Note: the PDK is modified. The flow below ran on IHP SG13G2 with a modified .lib file, in which the cells' delays, pin capacitances and power were randomly rescaled. The results are therefore not those of the original IHP SG13G2. The other PDK files (.lef, .gds, wire RC) are unchanged.

`src/rtl/inst_fetch.sv`:
```
// rtl/inst_fetch.sv - instruction fetch with 2-entry queue; define INST_FETCH_COUNT_EN to add the num_inst counter
module inst_fetch #(
  parameter logic [7:0] RESET_PC = 8'h00
) (
  input  logic        clk,
  input  logic        reset_cpu_n,
  input  logic        cpu_enable,
  output logic        imem_req,
  output logic [7:0]  imem_addr,
  input  logic [15:0] imem_rdata,
  input  logic        redirect,
  input  logic [7:0]  redirect_target,
  output logic        inst_valid,
  input  logic        inst_ready,
  output logic [15:0] inst,
  output logic [7:0]  inst_pc,
  output logic [7:0]  PC_below8bit
`ifdef INST_FETCH_COUNT_EN
  ,
  output logic [15:0] num_inst
`endif
);

  logic [7:0]  pc_q, pc_d;
  logic [1:0]  count_q, count_d;
  logic        rd_ptr_q, rd_ptr_d;
  logic        wr_ptr_q, wr_ptr_d;
  logic        inflight_q, inflight_d;
  logic        drop_q, drop_d;
  logic [7:0]  req_addr_q, req_addr_d;
  logic [7:0]  fifo_pc_q [2];
  logic [7:0]  fifo_pc_d [2];
  logic [15:0] fifo_inst_q [2];
  logic [15:0] fifo_inst_d [2];

  logic       pop;
  logic       push;
  logic [2:0] occupancy;

  // Handshake, request throttling and head-of-queue outputs
  always_comb begin
    inst_valid   = cpu_enable & (count_q != 2'd0);
    pop          = inst_valid & inst_ready;
    // Slots already committed (queued plus in flight) once this cycle's pop retires.
    occupancy    = {1'b0, count_q} + {2'b0, inflight_q} - {2'b0, pop};
    imem_req     = reset_cpu_n & cpu_enable & ~redirect & (occupancy < 3'd2);
    imem_addr    = pc_q;
    PC_below8bit = pc_q;
    inst         = fifo_inst_q[rd_ptr_q];
    inst_pc      = fifo_pc_q[rd_ptr_q];
    // A response landing in a redirect cycle belongs to the abandoned path.
    push         = inflight_q & ~drop_q & ~redirect;
  end

  // Next-state for PC, in-flight tracking and the queue
  always_comb begin
    pc_d        = pc_q;
    count_d     = count_q;
    rd_ptr_d    = rd_ptr_q;
    wr_ptr_d    = wr_ptr_q;
    inflight_d  = imem_req;
    req_addr_d  = req_addr_q;
    drop_d      = redirect & inflight_q;
    fifo_pc_d   = fifo_pc_q;
    fifo_inst_d = fifo_inst_q;

    if (imem_req) begin
      req_addr_d = pc_q;
    end

    if (push) begin
      fifo_pc_d[wr_ptr_q]   = req_addr_q;
      fifo_inst_d[wr_ptr_q] = imem_rdata;
    end

    if (redirect) begin
      // Any pop this cycle has already been seen by decode; the flush follows it.
      pc_d     = redirect_target;
      count_d  = 2'd0;
      rd_ptr_d = 1'b0;
      wr_ptr_d = 1'b0;
    end else begin
      if (imem_req) begin
        pc_d = pc_q + 8'd1;
      end
      wr_ptr_d = wr_ptr_q ^ push;
      rd_ptr_d = rd_ptr_q ^ pop;
      count_d  = count_q + {1'b0, push} - {1'b0, pop};
    end
  end

  // State registers with asynchronous reset
  always_ff @(posedge clk or negedge reset_cpu_n) begin
    if (!reset_cpu_n) begin
      pc_q        <= RESET_PC;
      count_q     <= 2'd0;
      rd_ptr_q    <= 1'b0;
      wr_ptr_q    <= 1'b0;
      inflight_q  <= 1'b0;
      drop_q      <= 1'b0;
      req_addr_q  <= 8'h00;
      fifo_pc_q   <= '{default: 8'h00};
      fifo_inst_q <= '{default: 16'h0000};
    end else begin
      pc_q        <= pc_d;
      count_q     <= count_d;
      rd_ptr_q    <= rd_ptr_d;
      wr_ptr_q    <= wr_ptr_d;
      inflight_q  <= inflight_d;
      drop_q      <= drop_d;
      req_addr_q  <= req_addr_d;
      fifo_pc_q   <= fifo_pc_d;
      fifo_inst_q <= fifo_inst_d;
    end
  end

`ifdef INST_FETCH_COUNT_EN
  logic [15:0] num_inst_q, num_inst_d;

  // Delivered-instruction count, wraps naturally at 16 bits
  always_comb begin
    num_inst_d = num_inst_q + {15'd0, pop};
  end

  // Counter register
  always_ff @(posedge clk or negedge reset_cpu_n) begin
    if (!reset_cpu_n) begin
      num_inst_q <= 16'h0000;
    end else begin
      num_inst_q <= num_inst_d;
    end
  end

  assign num_inst = num_inst_q;
`endif

endmodule

```
`config.mk`:
```
export PLATFORM = ihp-sg13g2
export DESIGN_NAME = inst_fetch
export DESIGN_NICKNAME = d
export VERILOG_FILES = /design/src/rtl/inst_fetch.sv
export SDC_FILE = /design/constraint.sdc
export NUM_CORES = 1
export LEC_CHECK = 0
export BUFFER_PORTS_ARGS = -buffer_cell sg13g2_buf_2
export CAP_MARGIN = 20
export CELL_PAD_IN_SITES_DETAIL_PLACEMENT = 1
export CELL_PAD_IN_SITES_GLOBAL_PLACEMENT = 2
export CORE_ASPECT_RATIO = 1.1
export CORE_MARGIN = 22
export CORE_UTILIZATION = 39
export CTS_CLUSTER_SIZE = 4
export DETAILED_ROUTE_END_ITERATION = 6
export LIB_FILES = /design/modified/sg13g2_stdcell_typ_1p20V_25C.lib
export PLACE_DENSITY = 0.93
export SKIP_CTS_REPAIR_TIMING = 1
export SYNTH_ARGS = -nofsm -noshare
export SYNTH_HDL_FRONTEND = slang
export SYNTH_SLANG_ARGS = --single-unit
```
`constraint.sdc`:
```
create_clock -name clk -period 1.08 [get_ports clk]
set_input_delay 0.216 -clock clk [delete_from_list [all_inputs] [get_ports clk]]
set_output_delay 0.216 -clock clk [all_outputs]
set_load 0.005 [all_outputs]
```
`ihp-sg13g2_excerpts/config.mk`:
```
# From ihp-sg13g2/config.mk (excerpt)
# The design's config.mk overrides what is set with ?=.
export DONT_USE_CELLS += \
sg13g2_lgcp_1 \
sg13g2_sighold \
sg13g2_slgcp_1 \
sg13g2_dfrbp_2
export IO_PLACER_V ?= Metal2
export IO_PLACER_H ?= Metal3
export CORE_MARGIN ?= 17.5
export PLACE_DENSITY ?= 0.65
export MIN_ROUTING_LAYER    ?= Metal2
export MAX_ROUTING_LAYER    ?= Metal5
```
`ihp-sg13g2_excerpts/tech.lef`:
```
# From ihp-sg13g2/lef/sg13g2_tech.lef (excerpt)
LAYER Metal1
  TYPE ROUTING ;
  DIRECTION HORIZONTAL ;
  PITCH 0.42 ;
  WIDTH 0.16 ;
END Metal1
LAYER Metal2
  TYPE ROUTING ;
  DIRECTION VERTICAL ;
  PITCH 0.48 ;
  WIDTH 0.20 ;
END Metal2
LAYER Metal3
  TYPE ROUTING ;
  DIRECTION HORIZONTAL ;
  PITCH 0.42 ;
  WIDTH 0.20 ;
END Metal3
LAYER Metal4
  TYPE ROUTING ;
  DIRECTION VERTICAL ;
  PITCH 0.48 ;
  WIDTH 0.20 ;
END Metal4
LAYER Metal5
  TYPE ROUTING ;
  DIRECTION HORIZONTAL ;
  PITCH 0.42 ;
  WIDTH 0.20 ;
END Metal5
# From ihp-sg13g2/lef/sg13g2_stdcell.lef (excerpt)
SITE CoreSite
  CLASS CORE ;
  SIZE 0.48 BY 3.78 ;
END CoreSite
```
`ihp-sg13g2_excerpts/setRC.tcl`:
```
# From ihp-sg13g2/setRC.tcl (excerpt)
# Resistance in kohm and capacitance in pF, per um of wire. Final timing uses extracted values instead.
set_layer_rc -layer Metal2 -resistance 2.53519E-03 -capacitance 1.69121E-04
set_layer_rc -layer Metal3 -resistance 1.54329E-03 -capacitance 1.82832E-04
set_layer_rc -layer Metal4 -resistance 6.31424E-04 -capacitance 1.66454E-04
set_layer_rc -layer Metal5 -resistance 6.84051E-04 -capacitance 8.57431E-05
set_wire_rc -signal -resistance 2.07259E-03 -capacitance 1.73072E-04
set_wire_rc -clock -resistance 2.48603E-03 -capacitance 1.44812E-04
```
`ihp-sg13g2_excerpts/modified/cells.lib`:
```
/* modified .lib (not the original values) */
/* An excerpt, not the whole library; the values are the modified ones that the flow read. It holds,
   for a selection of cell families, the type with the most total area after synthesis of the first
   run. Some cells of the worst setup path after synthesis of the first run are included. Delay
   tables are given for some arcs of that path, cut to the rows and columns near its slews and
   loads. Where several tables fit an arc's edges, the slowest sets its delay; tables that set no
   delay on this path are left out. Further tables are examples, with their first few index points
   only. Other cells, attributes and tables are omitted. */
/* /design/modified/sg13g2_stdcell_typ_1p20V_25C.lib (modified) */
library (sg13g2_stdcell_typ_1p20V_25C) {
  delay_model : table_lookup;
  capacitive_load_unit (1,pf);
  leakage_power_unit : "1pW";
  time_unit : "1ns";
  voltage_unit : "1V";
  nom_voltage : 1.2;
  power_lut_template (POWER_7x7ds1) {
    variable_1 : input_transition_time;
    variable_2 : total_output_net_capacitance;
  }
  lu_table_template (TIMING_DELAY_7x7ds1) {
    variable_1 : input_net_transition;
    variable_2 : total_output_net_capacitance;
  }
  power_lut_template (passive_POWER_7x1ds1) {
    variable_1 : input_transition_time;
  }
  cell (sg13g2_a21oi_1) {
    area : 9.072;
    cell_leakage_power : 136.228;
    pin (Y) {
      direction : "output";
      function : "!((A1*A2)+B1)";
      timing () {
        related_pin : "A1";
        timing_sense : negative_unate;
        timing_type : combinational;
        cell_rise (TIMING_DELAY_7x7ds1) {
          index_1 ("0.0186, 0.0966");
          index_2 ("0.001, 0.0234");
          values ( \
            "0.03659, 0.139388", \
            "0.0566653, 0.164706" \
          );
        }
      }
    }
    pin (A1) {
      direction : "input";
      capacitance : 0.00283308;
    }
    pin (A2) {
      direction : "input";
      capacitance : 0.00286652;
    }
    pin (B1) {
      direction : "input";
      capacitance : 0.00270559;
    }
  }
  cell (sg13g2_and2_1) {
    area : 9.072;
    cell_leakage_power : 217.424;
    pin (X) {
      direction : "output";
      function : "(A*B)";
      timing () {
        related_pin : "A";
        timing_sense : positive_unate;
        timing_type : combinational;
        cell_rise (TIMING_DELAY_7x7ds1) {
          index_1 ("0.0186, 0.0966");
          index_2 ("0.001, 0.0234");
          values ( \
            "0.0450823, 0.0918558", \
            "0.0669713, 0.114407" \
          );
        }
      }
    }
    pin (A) {
      direction : "input";
      capacitance : 0.00282224;
    }
    pin (B) {
      direction : "input";
      capacitance : 0.00281509;
    }
  }
  cell (sg13g2_buf_1) {
    area : 7.2576;
    cell_leakage_power : 183.126;
    pin (X) {
      direction : "output";
      function : "A";
    }
    pin (A) {
      direction : "input";
      capacitance : 0.00212759;
    }
  }
  cell (sg13g2_buf_8) {
    area : 23.5872;
    pin (X) {
      direction : "output";
      function : "A";
      timing () {
        related_pin : "A";
        timing_sense : positive_unate;
        timing_type : combinational;
        cell_rise (TIMING_DELAY_7x7ds1) {
          index_1 ("0.0186, 0.0966");
          index_2 ("0.001, 0.1872");
          values ( \
            "0.0441376, 0.101682", \
            "0.074006, 0.132479" \
          );
        }
      }
    }
    pin (A) {
      direction : "input";
      capacitance : 0.00805183;
    }
  }
  cell (sg13g2_dfrbpq_1) {
    area : 48.9888;
    cell_leakage_power : 643.25;
    pin (Q) {
      direction : "output";
      function : "IQ";
      timing () {
        related_pin : "CLK";
        timing_sense : non_unate;
        timing_type : rising_edge;
        cell_rise (TIMING_DELAY_7x7ds1) {
          index_1 ("0.0186, 0.0966");
          index_2 ("0.0234, 0.039");
          values ( \
            "0.228203, 0.272818", \
            "0.267493, 0.312228" \
          );
        }
      }
    }
    pin (CLK) {
      direction : "input";
      capacitance : 0.00293586;
      internal_power () {
        rise_power (passive_POWER_7x1ds1) {
          index_1 ("0.0186, 0.0966, 0.174");
          values ( \
            "0.019111, 0.0184427, 0.0184883" \
          );
        }
      }
    }
    pin (D) {
      direction : "input";
      capacitance : 0.0015048;
    }
    pin (RESET_B) {
      direction : "input";
      capacitance : 0.00539186;
    }
    ff (IQ,IQN) {
      clear : "RESET_B'";
      clocked_on : "CLK";
      next_state : "D";
    }
  }
  cell (sg13g2_inv_1) {
    area : 5.4432;
    cell_leakage_power : 89.4645;
    pin (Y) {
      direction : "output";
      function : "!(A)";
      timing () {
        related_pin : "A";
        timing_sense : negative_unate;
        timing_type : combinational;
        cell_rise (TIMING_DELAY_7x7ds1) {
          index_1 ("0.0186, 0.0966");
          index_2 ("0.001, 0.0234");
          values ( \
            "0.0150122, 0.0619747", \
            "0.0290784, 0.0929867" \
          );
        }
      }
    }
    pin (A) {
      direction : "input";
      capacitance : 0.00298215;
    }
  }
  cell (sg13g2_mux2_1) {
    area : 18.144;
    cell_leakage_power : 253.729;
    pin (X) {
      direction : "output";
      function : "(!S*A0)+(S*A1)";
      timing () {
        related_pin : "S";
        timing_sense : negative_unate;
        timing_type : combinational;
        when : "(A0 * !A1)";
        cell_fall (TIMING_DELAY_7x7ds1) {
          index_1 ("0.0186, 0.0966");
          index_2 ("0.001, 0.0234");
          values ( \
            "0.119202, 0.176028", \
            "0.147913, 0.204677" \
          );
        }
      }
      internal_power () {
        related_pin : "S";
        rise_power (POWER_7x7ds1) {
          index_1 ("0.0186, 0.0966");
          index_2 ("0.001, 0.0234");
          values ( \
            "0.0151582, 0.0157938", \
            "0.0150057, 0.015609" \
          );
        }
      }
    }
    pin (A0) {
      direction : "input";
      capacitance : 0.00275274;
    }
    pin (A1) {
      direction : "input";
      capacitance : 0.00285576;
    }
    pin (S) {
      direction : "input";
      capacitance : 0.00499981;
    }
  }
  cell (sg13g2_nand2_1) {
    area : 7.2576;
    cell_leakage_power : 99.1196;
    pin (Y) {
      direction : "output";
      function : "!(A*B)";
      timing () {
        related_pin : "A";
        timing_sense : negative_unate;
        timing_type : combinational;
        cell_rise (TIMING_DELAY_7x7ds1) {
          index_1 ("0.0186, 0.0966, 0.174");
          index_2 ("0.001, 0.0234, 0.039");
          values ( \
            "0.0129493, 0.0495104, 0.0741547", \
            "0.0249122, 0.0738224, 0.0993459", \
            "0.0308822, 0.0930856, 0.121657" \
          );
        }
      }
    }
    pin (A) {
      direction : "input";
      capacitance : 0.00378057;
    }
    pin (B) {
      direction : "input";
      capacitance : 0.00390134;
    }
  }
  cell (sg13g2_nor2_2) {
    area : 10.8864;
    pin (Y) {
      direction : "output";
      function : "!(A+B)";
      timing () {
        related_pin : "B";
        timing_sense : negative_unate;
        timing_type : combinational;
        cell_fall (TIMING_DELAY_7x7ds1) {
          index_1 ("0.0186, 0.0966");
          index_2 ("0.001, 0.0234, 0.039");
          values ( \
            "0.0144227, 0.0347556, 0.0474901", \
            "0.0282023, 0.0635464, 0.0798912" \
          );
        }
      }
    }
    pin (A) {
      direction : "input";
      capacitance : 0.00551315;
    }
    pin (B) {
      direction : "input";
      capacitance : 0.0053241;
    }
  }
  cell (sg13g2_nor3_2) {
    area : 16.3296;
    cell_leakage_power : 226.566;
    pin (Y) {
      direction : "output";
      function : "!(A+B+C)";
    }
    pin (A) {
      direction : "input";
      capacitance : 0.00547171;
    }
    pin (B) {
      direction : "input";
      capacitance : 0.00546421;
    }
    pin (C) {
      direction : "input";
      capacitance : 0.00529326;
    }
  }
  cell (sg13g2_o21ai_1) {
    area : 9.072;
    cell_leakage_power : 262.145;
    pin (Y) {
      direction : "output";
      function : "!((A1+A2)*B1)";
      timing () {
        related_pin : "A1";
        timing_sense : negative_unate;
        timing_type : combinational;
        cell_rise (TIMING_DELAY_7x7ds1) {
          index_1 ("0.0186, 0.0966");
          index_2 ("0.001, 0.0234");
          values ( \
            "0.0668415, 0.223627", \
            "0.0953483, 0.256032" \
          );
        }
      }
      internal_power () {
        related_pin : "B1";
        rise_power (POWER_7x7ds1) {
          index_1 ("0.0186, 0.0966, 0.174");
          index_2 ("0.001, 0.0234, 0.039");
          values ( \
            "0.00193328, 0.00251954, 0.00251084", \
            "0.0017582, 0.0022501, 0.00229459", \
            "0.00192746, 0.00208497, 0.00224063" \
          );
        }
      }
    }
    pin (A1) {
      direction : "input";
      capacitance : 0.0032704;
    }
    pin (A2) {
      direction : "input";
      capacitance : 0.00324038;
    }
    pin (B1) {
      direction : "input";
      capacitance : 0.00311334;
    }
  }
  cell (sg13g2_or2_1) {
    area : 9.072;
    pin (X) {
      direction : "output";
      function : "(A+B)";
      timing () {
        related_pin : "B";
        timing_sense : positive_unate;
        timing_type : combinational;
        cell_rise (TIMING_DELAY_7x7ds1) {
          index_1 ("0.174, 0.3294, 0.6408");
          index_2 ("0.001, 0.0234");
          values ( \
            "0.0582082, 0.0944773", \
            "0.0742079, 0.112351", \
            "0.0960336, 0.138385" \
          );
        }
      }
    }
    pin (A) {
      direction : "input";
      capacitance : 0.00249344;
    }
    pin (B) {
      direction : "input";
      capacitance : 0.00232009;
    }
  }
  cell (sg13g2_or4_2) {
    area : 16.3296;
    cell_leakage_power : 185.393;
    pin (X) {
      direction : "output";
      function : "(A+B+C+D)";
    }
    pin (A) {
      direction : "input";
      capacitance : 0.0025936;
    }
    pin (B) {
      direction : "input";
      capacitance : 0.00252008;
    }
    pin (C) {
      direction : "input";
      capacitance : 0.00248813;
    }
    pin (D) {
      direction : "input";
      capacitance : 0.00240184;
    }
  }
  cell (sg13g2_xnor2_1) {
    area : 14.5152;
    cell_leakage_power : 315.523;
    pin (Y) {
      direction : "output";
      function : "!(A^B)";
      timing () {
        related_pin : "A";
        timing_sense : non_unate;
        timing_type : combinational;
        cell_rise (TIMING_DELAY_7x7ds1) {
          index_1 ("0.0186, 0.0966, 0.174");
          index_2 ("0.001, 0.0234, 0.039");
          values ( \
            "0.0310058, 0.106257, 0.157518", \
            "0.0467045, 0.124592, 0.176061", \
            "0.0564569, 0.140429, 0.192343" \
          );
        }
      }
    }
    pin (A) {
      direction : "input";
      capacitance : 0.00624019;
    }
    pin (B) {
      direction : "input";
      capacitance : 0.00564802;
    }
  }
}
```
The following results are with the modified .lib, not the original.
Word level (Yosys, flattened, before mapping)
Index checks and enable logic that the tools add are counted.
Cells by class
  add/sub/neg operators: 5
  magnitude comparators: 4
  mux-type cells: 17
  bitwise operators: 14
  reduce and logical (&&, ||, !) cells: 3
Operators by type and width (count)
  $mux W16: 4
  $mux W8: 6
  $bwmux W32: 1
  $bwmux W16: 1
  $demux W16 S1: 1
  $add A8 B1 Y8 const B: 1
  $and A1 B1 Y1: 8
  $demux W8 S1: 1
  $ge A2 B2 Y1 const B: 2
  $not A1 Y2: 2
  $reduce_bool A2 Y1: 2
  $add A2 B1 Y3: 1
  $lt A3 B2 Y1 const B: 1
  $sub A3 B1 Y3: 1
  $add A2 B1 Y2: 1
  $lt A2 B1 Y1 const B: 1
  $mux W1: 2
  $mux W2: 1
  $not A1 Y1: 2
  $sub A2 B1 Y2: 1
  $xor A1 B1 Y1: 2
  $logic_and A1 B1 Y1: 1
Word-level totals
  bits in registers: 70
  input bits: 29
  output and inout bits: 42
  logic and storage cells: 54

Logic depth before layout (Yosys ltp)
Gate-level depths: netlist of the first run.
  depth in word-level cells: 8
  mapped depth: 6
  depth with buffers taken out: 5

Worst setup path after synthesis of the first run
OpenSTA, ideal clock, no wires.
  path type: register to register
  start: register count_q[0]
  end: register req_addr_q[0]
  library setup time: 0.124 ns
  data arrival time: 0.786 ns
  data required time: 0.956 ns
  slack: 0.170 ns
  cell stages (with the launch flop): 7
  path buffers: 1
  clock period less this slack: 0.910 ns
  cells stage by stage: dfrbpq_1 -> nor2b_2 -> nor2_2 -> o21ai_1 -> or2_1 -> buf_8 -> mux2_1
Between the ends
  word-level cells in the longest chain between the ends: 6
  elaborated cells between the ends (all ways): 7
  those cells by class: 2 x add/sub; 1 x order compare; 3 x bitwise; 1 x reduce/logical
Ends and longest elaborated chain
  start, declared: RTL line 25  | logic [1:0] count_q, count_d;
  start signal, assigned: RTL line 106  | count_q <= count_d;
  $reduce_bool A2 Y1: RTL line 42  | inst_valid = cpu_enable & (count_q != 2'd0);
  $and A1 B1 Y1: RTL line 42
  $and A1 B1 Y1: RTL line 43  | pop = inst_valid & inst_ready;
  $sub A3 B1 Y3 *: RTL line 45  | occupancy = {1'b0, count_q} + {2'b0, inflight_q} - {2'b0, pop};
  $lt A3 B2 Y1 *: RTL line 46  | imem_req = reset_cpu_n & cpu_enable & ~redirect & (occupancy < 3'd2);
  $and A1 B1 Y1 *: RTL line 46
  end signal, assigned: RTL line 111  | req_addr_q <= req_addr_d;
  end, declared: RTL line 30  | logic [7:0] req_addr_q, req_addr_d;
Mark *: on every way between the ends. The rest lies on a longest branch, timed or not.
A chain may end at the register's enable or synchronous reset.

Worst setup path after layout of the first run
  start: register count_q[0]
  end: output imem_req
Between the ends
  word-level cells in the longest chain between the ends: 6
  elaborated cells between the ends (all ways): 7
  those cells by class: 2 x add/sub; 1 x order compare; 3 x bitwise; 1 x reduce/logical
Ends and longest elaborated chain
  $reduce_bool A2 Y1: RTL line 42
  $and A1 B1 Y1: RTL line 42
  $and A1 B1 Y1: RTL line 43
  $sub A3 B1 Y3 *: RTL line 45
  $lt A3 B2 Y1 *: RTL line 46
  $and A1 B1 Y1 *: RTL line 46
  end, declared: RTL line 8  | output logic imem_req,
Marks and branches as above.

Cells and area after synthesis of the first run, for the excerpt's cell types
Cells by type
  dfrbpq_1: count 70, area 3429.2 µm²
  mux2_1: count 81, area 1469.7 µm²
  o21ai_1: count 14, area 127.0 µm²
  buf_1: count 14, area 101.6 µm²
  xnor2_1: count 6, area 87.1 µm²
  nand2_1: count 8, area 58.1 µm²
  and2_1: count 6, area 54.4 µm²
  nor3_2: count 2, area 32.7 µm²
  buf_8: count 1, area 23.6 µm²
  inv_1: count 4, area 21.8 µm²
  a21oi_1: count 2, area 18.1 µm²
  or4_2: count 1, area 16.3 µm²
  nor2_2: count 1, area 10.9 µm²
  or2_1: count 1, area 9.1 µm²
  types not in the excerpt (14): count 30, area 330.2 µm²
  total: count 241, area 5789.7 µm²

Slew, load and delay along the worst setup path after synthesis of the first run
OpenSTA, ideal clock, no wires.
Start of the path
  path type: register to register
  launch clock arrival: 0.0000 ns
Arc by arc
  dfrbpq_1: arc CLK->Q, edge in and out rise->rise, slew at the input 0.0000 ns, fanout 7, load 0.0240 pF, arc delay 0.2205 ns, arrival at the output 0.2205 ns
  nor2b_2: arc B_N->Y, edge in and out rise->rise, slew at the input 0.1086 ns, fanout 2, load 0.0089 pF, arc delay 0.1050 ns, arrival at the output 0.3255 ns
  nor2_2: arc B->Y, edge in and out rise->fall, slew at the input 0.0412 ns, fanout 5, load 0.0159 pF, arc delay 0.0348 ns, arrival at the output 0.3604 ns
  o21ai_1: arc A1->Y, edge in and out fall->rise, slew at the input 0.0422 ns, fanout 4, load 0.0145 pF, arc delay 0.1709 ns, arrival at the output 0.5313 ns
  or2_1: arc B->X, edge in and out rise->rise, slew at the input 0.1798 ns, fanout 1, load 0.0082 pF, arc delay 0.0705 ns, arrival at the output 0.6018 ns
  buf_8: arc A->X, edge in and out rise->rise, slew at the input 0.0261 ns, fanout 9, load 0.0434 pF, arc delay 0.0601 ns, arrival at the output 0.6619 ns
  mux2_1: arc S->X, edge in and out rise->fall, slew at the input 0.0278 ns, fanout 1, load 0.0015 pF, arc delay 0.1239 ns, arrival at the output 0.7858 ns
End of the path
  data arrival time: 0.7858 ns
  data required time: 0.9558 ns
  slack: 0.1701 ns

The following results are with the modified .lib, not the original.
==> results of run 1 <==
## state kept, by name, indices dropped and copies added, names as in the netlist
name / cells
wr_ptr_q: 1
fifo_pc_q: 16
PC_below8bit: 8
count_q: 2
rd_ptr_q: 1
inflight_q: 1
req_addr_q: 8
drop_q: 1
fifo_inst_q: 32
## where the power goes
group,switching [mW],internal [mW],total (mW)
logic,0.339,0.865,1.20
clock network,0.729,1.13,1.86
registers,0.202,7.25,7.45
## stage by stage
step           setup TNS (ns)  std cells  hold WS, ns  instance area [sq um]
2_1_floorplan               0        241        0.281                   5790
3_3_place_gp                0        324        0.291                   6570
3_5_place_dp                0        324        0.300                   6570
4_1_cts                -0.942        351       0.0855                   7010
5_1_grt               -0.0530        362       0.0663                   7120
6_report                    0        362       0.0978                   7120
## kinds of logic after synthesis
group / Yosys count
DFF: 70
muxes: 81
buffers and inverters: 23
AOI/OAI and AO/OA: 18
and+or+nand+nor: 39
xor gates and xnor gates: 10
## synth_stat cells (all sizes together)
cell type	count
a21oi	3
a22oi	1
and2	6
and3	1
and4	3
buf	19
dfrbpq	70
inv	4
mux2	81
nand2	8
nand2b	2
nand3	4
nand3b	1
nor2	4
nor2b	4
nor3	2
nor4	1
o21ai	14
or2	1
or4	2
xnor2	6
xor2	4
## placed cells by master (no fill, tap or decap)
master / n
mux2_1: 81
buf_2: 74
dfrbpq_1: 68
buf_1: 34
buf_8: 21
o21ai_1: 14
inv_1: 13
nand2_1: 8
and2_1: 6
xnor2_1: 6
nand3_1: 4
xor2_1: 4
nor2_1: 3
nor2b_1: 3
and4_1: 3
nand2b_1: 2
a21oi_1: 2
nor3_2: 2
dfrbpq_2: 2
nor2b_2: 1
nor2_2: 1
a21oi_2: 1
or2_1: 1
inv_2: 1
nor4_1: 1
or4_2: 1
a22oi_1: 1
and3_1: 1
or4_1: 1
nand3b_1: 1
buf_4: 1
## layout make-up
type	instances	area [sq um]	share of cell area, %
inverters	4	23.6	0.331
multi-input cells	148	2180	30.6
flip-flops and latches	70	3430	48.2
repair buffers	113	1040	14.6
clock inverters	10	54.4	0.765
clock buffers	17	392	5.51
## worst max-delay path, delay by kind of cell, from the launching register on
| kind | cells | cell delay (ns) |
|---|---|---|
| buffers and inverters | 2 | 0.07 |
| AO/OA/AOI/OAI | 1 | 0.10 |
| flip-flops | 1 | 0.20 |
| AND/OR/NAND/NOR | 3 | 0.20 |
## per-layer routing
metal	wire, um	GRT usage, %	vias up
Metal4	28	0	0
Metal1	-	-	1136
Metal5	0	0	-
Metal3	5130	9.00	10
Metal2	5890	14.1	1013
## worst paths after layout
path | from | endpoint | slack, ns | cells past startpoint
worst max-delay path | count_q[0] | imem_req | 0.03 | 6
worst min-delay path | redirect_target[5] | PC_below8bit[5] | 0.1 | 3
worst max register to register | inflight_q | fifo_inst_q[20] | 0.13 | 4
worst min register to register | fifo_pc_q[14] | fifo_pc_q[14] | 0.30 | 1
max in group asynchronous | reset_cpu_n | fifo_inst_q[29] | 0.39 | 4
min in group asynchronous | reset_cpu_n | PC_below8bit[7] | 0.18 | 1
==> run summary, run 1 <==
Setup ws final = 0.0308 ns
Post-synth top area share = 59.2%
XOR/XNOR share of the synthesized area = 2.51%
DRT antenna net count = 0
Violations in the final reports = max-fanout violations
Compound-gate portion of the synthesized area = 2.95%
Clock Pin Slew Worst Setup and Hold Paths = 0.03 ns
Core Area = 14400 sq um
DP Worst Slack = 0.0994 ns
CTS tree = done
Post-layout min period = 1.05 ns
Sequential element share of the synthesized area = 59.2%
Critical path arrival = 0.83 ns
Maxcap violations = 0
Clock tree buffer depth = 2
Die Width = 160 um
Max Clk Rate = 953 MHz
Port bufs = 70
Leak Pwr = 624 nW
Vias per cell = 5.96
Largest net degree at the start of global routing = 17
Syn nets = 270
Overall power = 10.5 mW
CTS H-tree lvls = 4
Setup Viol. Count Final = 0
RSZ-0062 raised after global routing = yes
Crit Path Class = flip-flop to output port
Startpoint types = flip-flop
Die Area = 27500 sq um
Slew margin rel. = 91.3%
Post-layout nets = 383
Die span in y = 172 um
Final worst path period share = 97.1%
Share of cells above drive strength 1 = 29.0%
Cells after Synth = 241
Global-route total usage across every layer = 5.61%
Final Hold Fails = 0
Leading post-synthesis cells by cell area = dfrbpq_1 59%, mux2_1 25%, o21ai_1 2.2%
Critical path, cell by cell = nor2b_2, nor2_2, o21ai_1, or2_1, inv_2, buf_2
Simple-gate share of the synthesized area = 6.77%
Actual slew at the worst max-slew pin = 0.219 ns
Synth-to-Final Area Change = 22.9%
Root Driver = buf_4
Crit. End Element = output port
Num CTS Buffers = 17
Drt drc = 0
Crit Path Max Fanout = 4
Crit path required time = 0.86 ns
Wirelength per Cell = 30.5 um
Max VDD drop = 14.3 mV
Initial antenna violation count = 0
# IOs = 71
Clock Latency Late Sink = 0.25 ns
Via Count = 2159
Cell variety after synth = 28
Vias in the first global route = 2404
Post-Syn Area = 5790 sq um
CP max stage delay = 0.20 ns
Core Util, Final = 49.3%
TritonCTS Sinks = 70
Area leader, netlist = dfrbpq_1
Clk_skew = 0.0103 ns
Post-synthesis mux area share = 25.4%
# diodes = 0
#FFs+latches synth = 70
Largest family of logic cells by synthesized area = multiplexers
Total gr overflow = 0
FILL cells = 908
# rows = 33
Initial Util = 40.1%
Tapcells = 0
DP Wirelength = 8450 um
HP Class = input pin to flip-flop
First-pass GRT wire length = 16700 um
Routability cong. = 0.534
PD cells = 1480 nW/um^2
Synth warnings = 1
Mean post-synth cell area = 24.0 sq um
Max-fanout violation count = 1
Starting DRC count in detailed routing = 85
Slowest cell on the critical path = dfrbpq_2
Slew Limit Fails = 0
1st-pass router iterations = 4
Drt total wl = 11000 um
Outcome = complete, but fails checks
(Power assumes the default switching activity.)
==> run 2, diff against run 1 <==
- clock period: 1.08 -> 1.2 ns (I/O delays scaled with it)
The following results are with the modified .lib, not the original.
==> run 2 against run 1 <==
The flow still finishes with violations (max-fanout violations). Worst setup slack better by 0.018 ns. Final cell count is 3.9% lower. Clock-buffer cell count stayed put. Largest cell class unchanged. Largest power group unchanged.
==> run summary, run 2 (same netlist as run 1, synthesis figures left out) <==
Outcome = complete, but fails checks
Violations in the final reports = max-fanout violations
Max-fanout violation count = 1 (unchanged)
Synth-to-Final Area Change = 21.4%
Slowest cell on the critical path = dfrbpq_2
Clk_skew = 0.00310 ns (-0.00721 ns)
Most frequent cells in the layout = 81 x mux2_1, 72 x buf_2, 67 x dfrbpq_1
Crit path to = imem_req
RR Startpoint = inflight_q
Drt total wl = 11300 um (+2.5%)
Root Driver = buf_4
CTS H-tree lvls = 4 (unchanged)
Critical path, cell by cell = nor2b_2, nor2_2, o21ai_1, or2_2, inv_1, buf_2
Hold WS = 0.131 ns (+0.0327 ns)
Initial Util = 40.1% (unchanged)
Port bufs = 70 (unchanged)
HP Class = input pin to flip-flop
Max VDD drop = 11.8 mV (-18%)
Crit path required time = 0.96 ns (+0.10 ns)
Die span in y = 172 um (unchanged)
Final TNS setup = 0 ns (unchanged)
1st-pass router iterations = 4 (unchanged)
Crit path launch = count_q[0]
Wirelength per Cell = 32.6 um (+6.7%)
Drt drc = 0 (unchanged)
Slew margin rel. = 90.0% (-1.3 points)
Max FFs per register = 32 (unchanged)
Num CTS Buffers = 17 (unchanged)
Worst path top cell family by delay = flip-flops
Reg2reg end = fifo_pc_q[9]
Startpoint types = flip-flop
Crit Path Class = flip-flop to output port
CP Depth = 6 (unchanged)
Crit Path Max Fanout = 7 (+3)
# IOs = 71 (unchanged)
Actual slew at the worst max-slew pin = 0.251 ns (+0.0325 ns)
Crit path buf inv count = 2 (unchanged)
Setup Viol. Count Final = 0 (unchanged)
R2R Setup Slk = 0.18 ns (+0.05 ns)
# diodes = 0 (unchanged)
CTS tree = done
Share of cells above drive strength 1 = 30.2% (+1.2 points)
Max Clk Rate = 869 MHz
Maxcap violations = 0 (unchanged)
Slew Limit Fails = 0 (unchanged)
DRT antenna net count = 0 (unchanged)
Starting DRC count in detailed routing = 116 (+36%)
Cells on worst reg2reg path = 4 (unchanged)
Clock tree buffer depth = 2 (unchanged)
Die Area = 27500 sq um (unchanged)
DP Wirelength = 8580 um (+1.5%)
Largest net degree at the start of global routing = 17 (unchanged)
Dpl cells = 321 (-0.93%)
Tapcells = 0 (unchanged)
Int Power = 8.32 mW (-10%)
Clock Latency Late Sink = 0.25 ns (about the same)
Vias per cell = 6.11 (+2.4%)
Sequential share of power = 71.0% (+0.2 points)
Core Area = 14400 sq um (unchanged)
Final Hold Fails = 0 (unchanged)
Die Width = 160 um (unchanged)
Net Sw Frac = 12.1% (+0.026 points)
Global-route total usage across every layer = 5.84% (+0.24 points)
PD cells = 1350 nW/um^2 (-8.9%)
Routability cong. = 0.542 (+1.6%)
Clock Pin Slew Worst Setup and Hold Paths = 0.02 ns (about the same)
Final worst path period share = 95.9%
RSZ-0062 raised after global routing = yes
Via Count = 2125 (-1.6%)
Fin cells = 348 (-3.9%)
CP max stage delay = 0.23 ns (+0.03 ns)
Vias in the first global route = 2421 (+0.71%)
Post-layout nets = 369 (-3.7%)
Critical path arrival = 0.91 ns (+0.08 ns)
Initial antenna violation count = 0 (unchanged)
Switching power = 1.15 mW (-9.9%)
Largest regs = fifo_inst_q x32, fifo_pc_q x16
Leak Pwr = 629 nW (+0.89%)
FILL cells = 910 (+0.22%)
# rows = 33 (unchanged)
Comb pwr share = 11.3% (about the same)
Commonest non-fill, non-tap cell in the layout = mux2_1
Total gr overflow = 0 (unchanged)
TritonCTS Sinks = 70 (unchanged)
First-pass GRT wire length = 17500 um (+4.5%)
Top reg by flops = fifo_inst_q
Clock power share = 17.7% (about the same)
Crit. End Element = output port
Post-layout min period = 1.15 ns
[run 2: changes by cell type in the layout (fill, tap and decap cells not counted)]
cell and change:
or2_2 +1, dfrbpq_1 -1, or2_1 -1, buf_8 +1, inv_2 -1, buf_2 -2, buf_1 -13, inv_1 +1
dfrbpq_2 +1
[run 2: worst min-delay path by stage]
stage,startpoint,endpoint,slack [ns],cells after the start
5_1_grt,redirect_target[5],PC_below8bit[5],0.11,3
2_1_floorplan,wr_ptr_q,wr_ptr_q,0.28,2
3_3_place_gp,wr_ptr_q,wr_ptr_q,0.30,2
4_1_cts,redirect_target[0],PC_below8bit[0],0.12,3
3_5_place_dp,fifo_inst_q[30],fifo_inst_q[30],0.30,1
6_report,redirect_target[0],PC_below8bit[0],0.13,3
[run 2: power by group through the flow]
stage                     Clock (mW)  Sequential (mW)  Combinational [mW]
after floorplan                    0             6.69               0.716
final                           1.67             6.72                1.07
after detailed placement           0             6.76                1.09
after global placement             0             6.73                1.07
after CTS                       1.71             6.72                1.11
after global routing            1.81             6.76                1.16
[run 2: cell type report]
cell class | instances | area, sq um | share of cell area [%]
clock buffers | 17 | 392 | 5.58
clock inverters | 10 | 54.4 | 0.774
inverters | 4 | 21.8 | 0.310
multi-input cells | 148 | 2180 | 31.0
flip-flops and latches | 70 | 3430 | 48.9
repair buffers | 99 | 947 | 13.5
[run 2: through the flow]
step / setup slack (ns) / util, % / power (mW) / instance area [sq um]
after floorplan: 0.272 / - / 7.40 / 5790
after global placement: 0.194 / 45.6 / 7.81 / 6580
after detailed placement: 0.172 / 45.6 / 7.85 / 6580
after CTS: -0.0621 / 48.7 / 9.54 / 7020
after global routing: -0.0295 / 48.7 / 9.73 / 7030
final: 0.0488 / 48.7 / 9.46 / 7030
[run 2: routing by layer]
metal	routed length (um)	GRT usage (%)	vias to the layer above	part of all wire, %
Metal1	-	-	1107	-
Metal2	6110	14.9	1002	54
Metal3	5180	9.23	16	46
Metal4	37	0	0	0.33
Metal5	0	0	-	0
[run 2: worst min-delay path, cell delays in order]
cell and delay (ns):
buf_2 0.04, nand2_1 0.02, o21ai_1 0.04
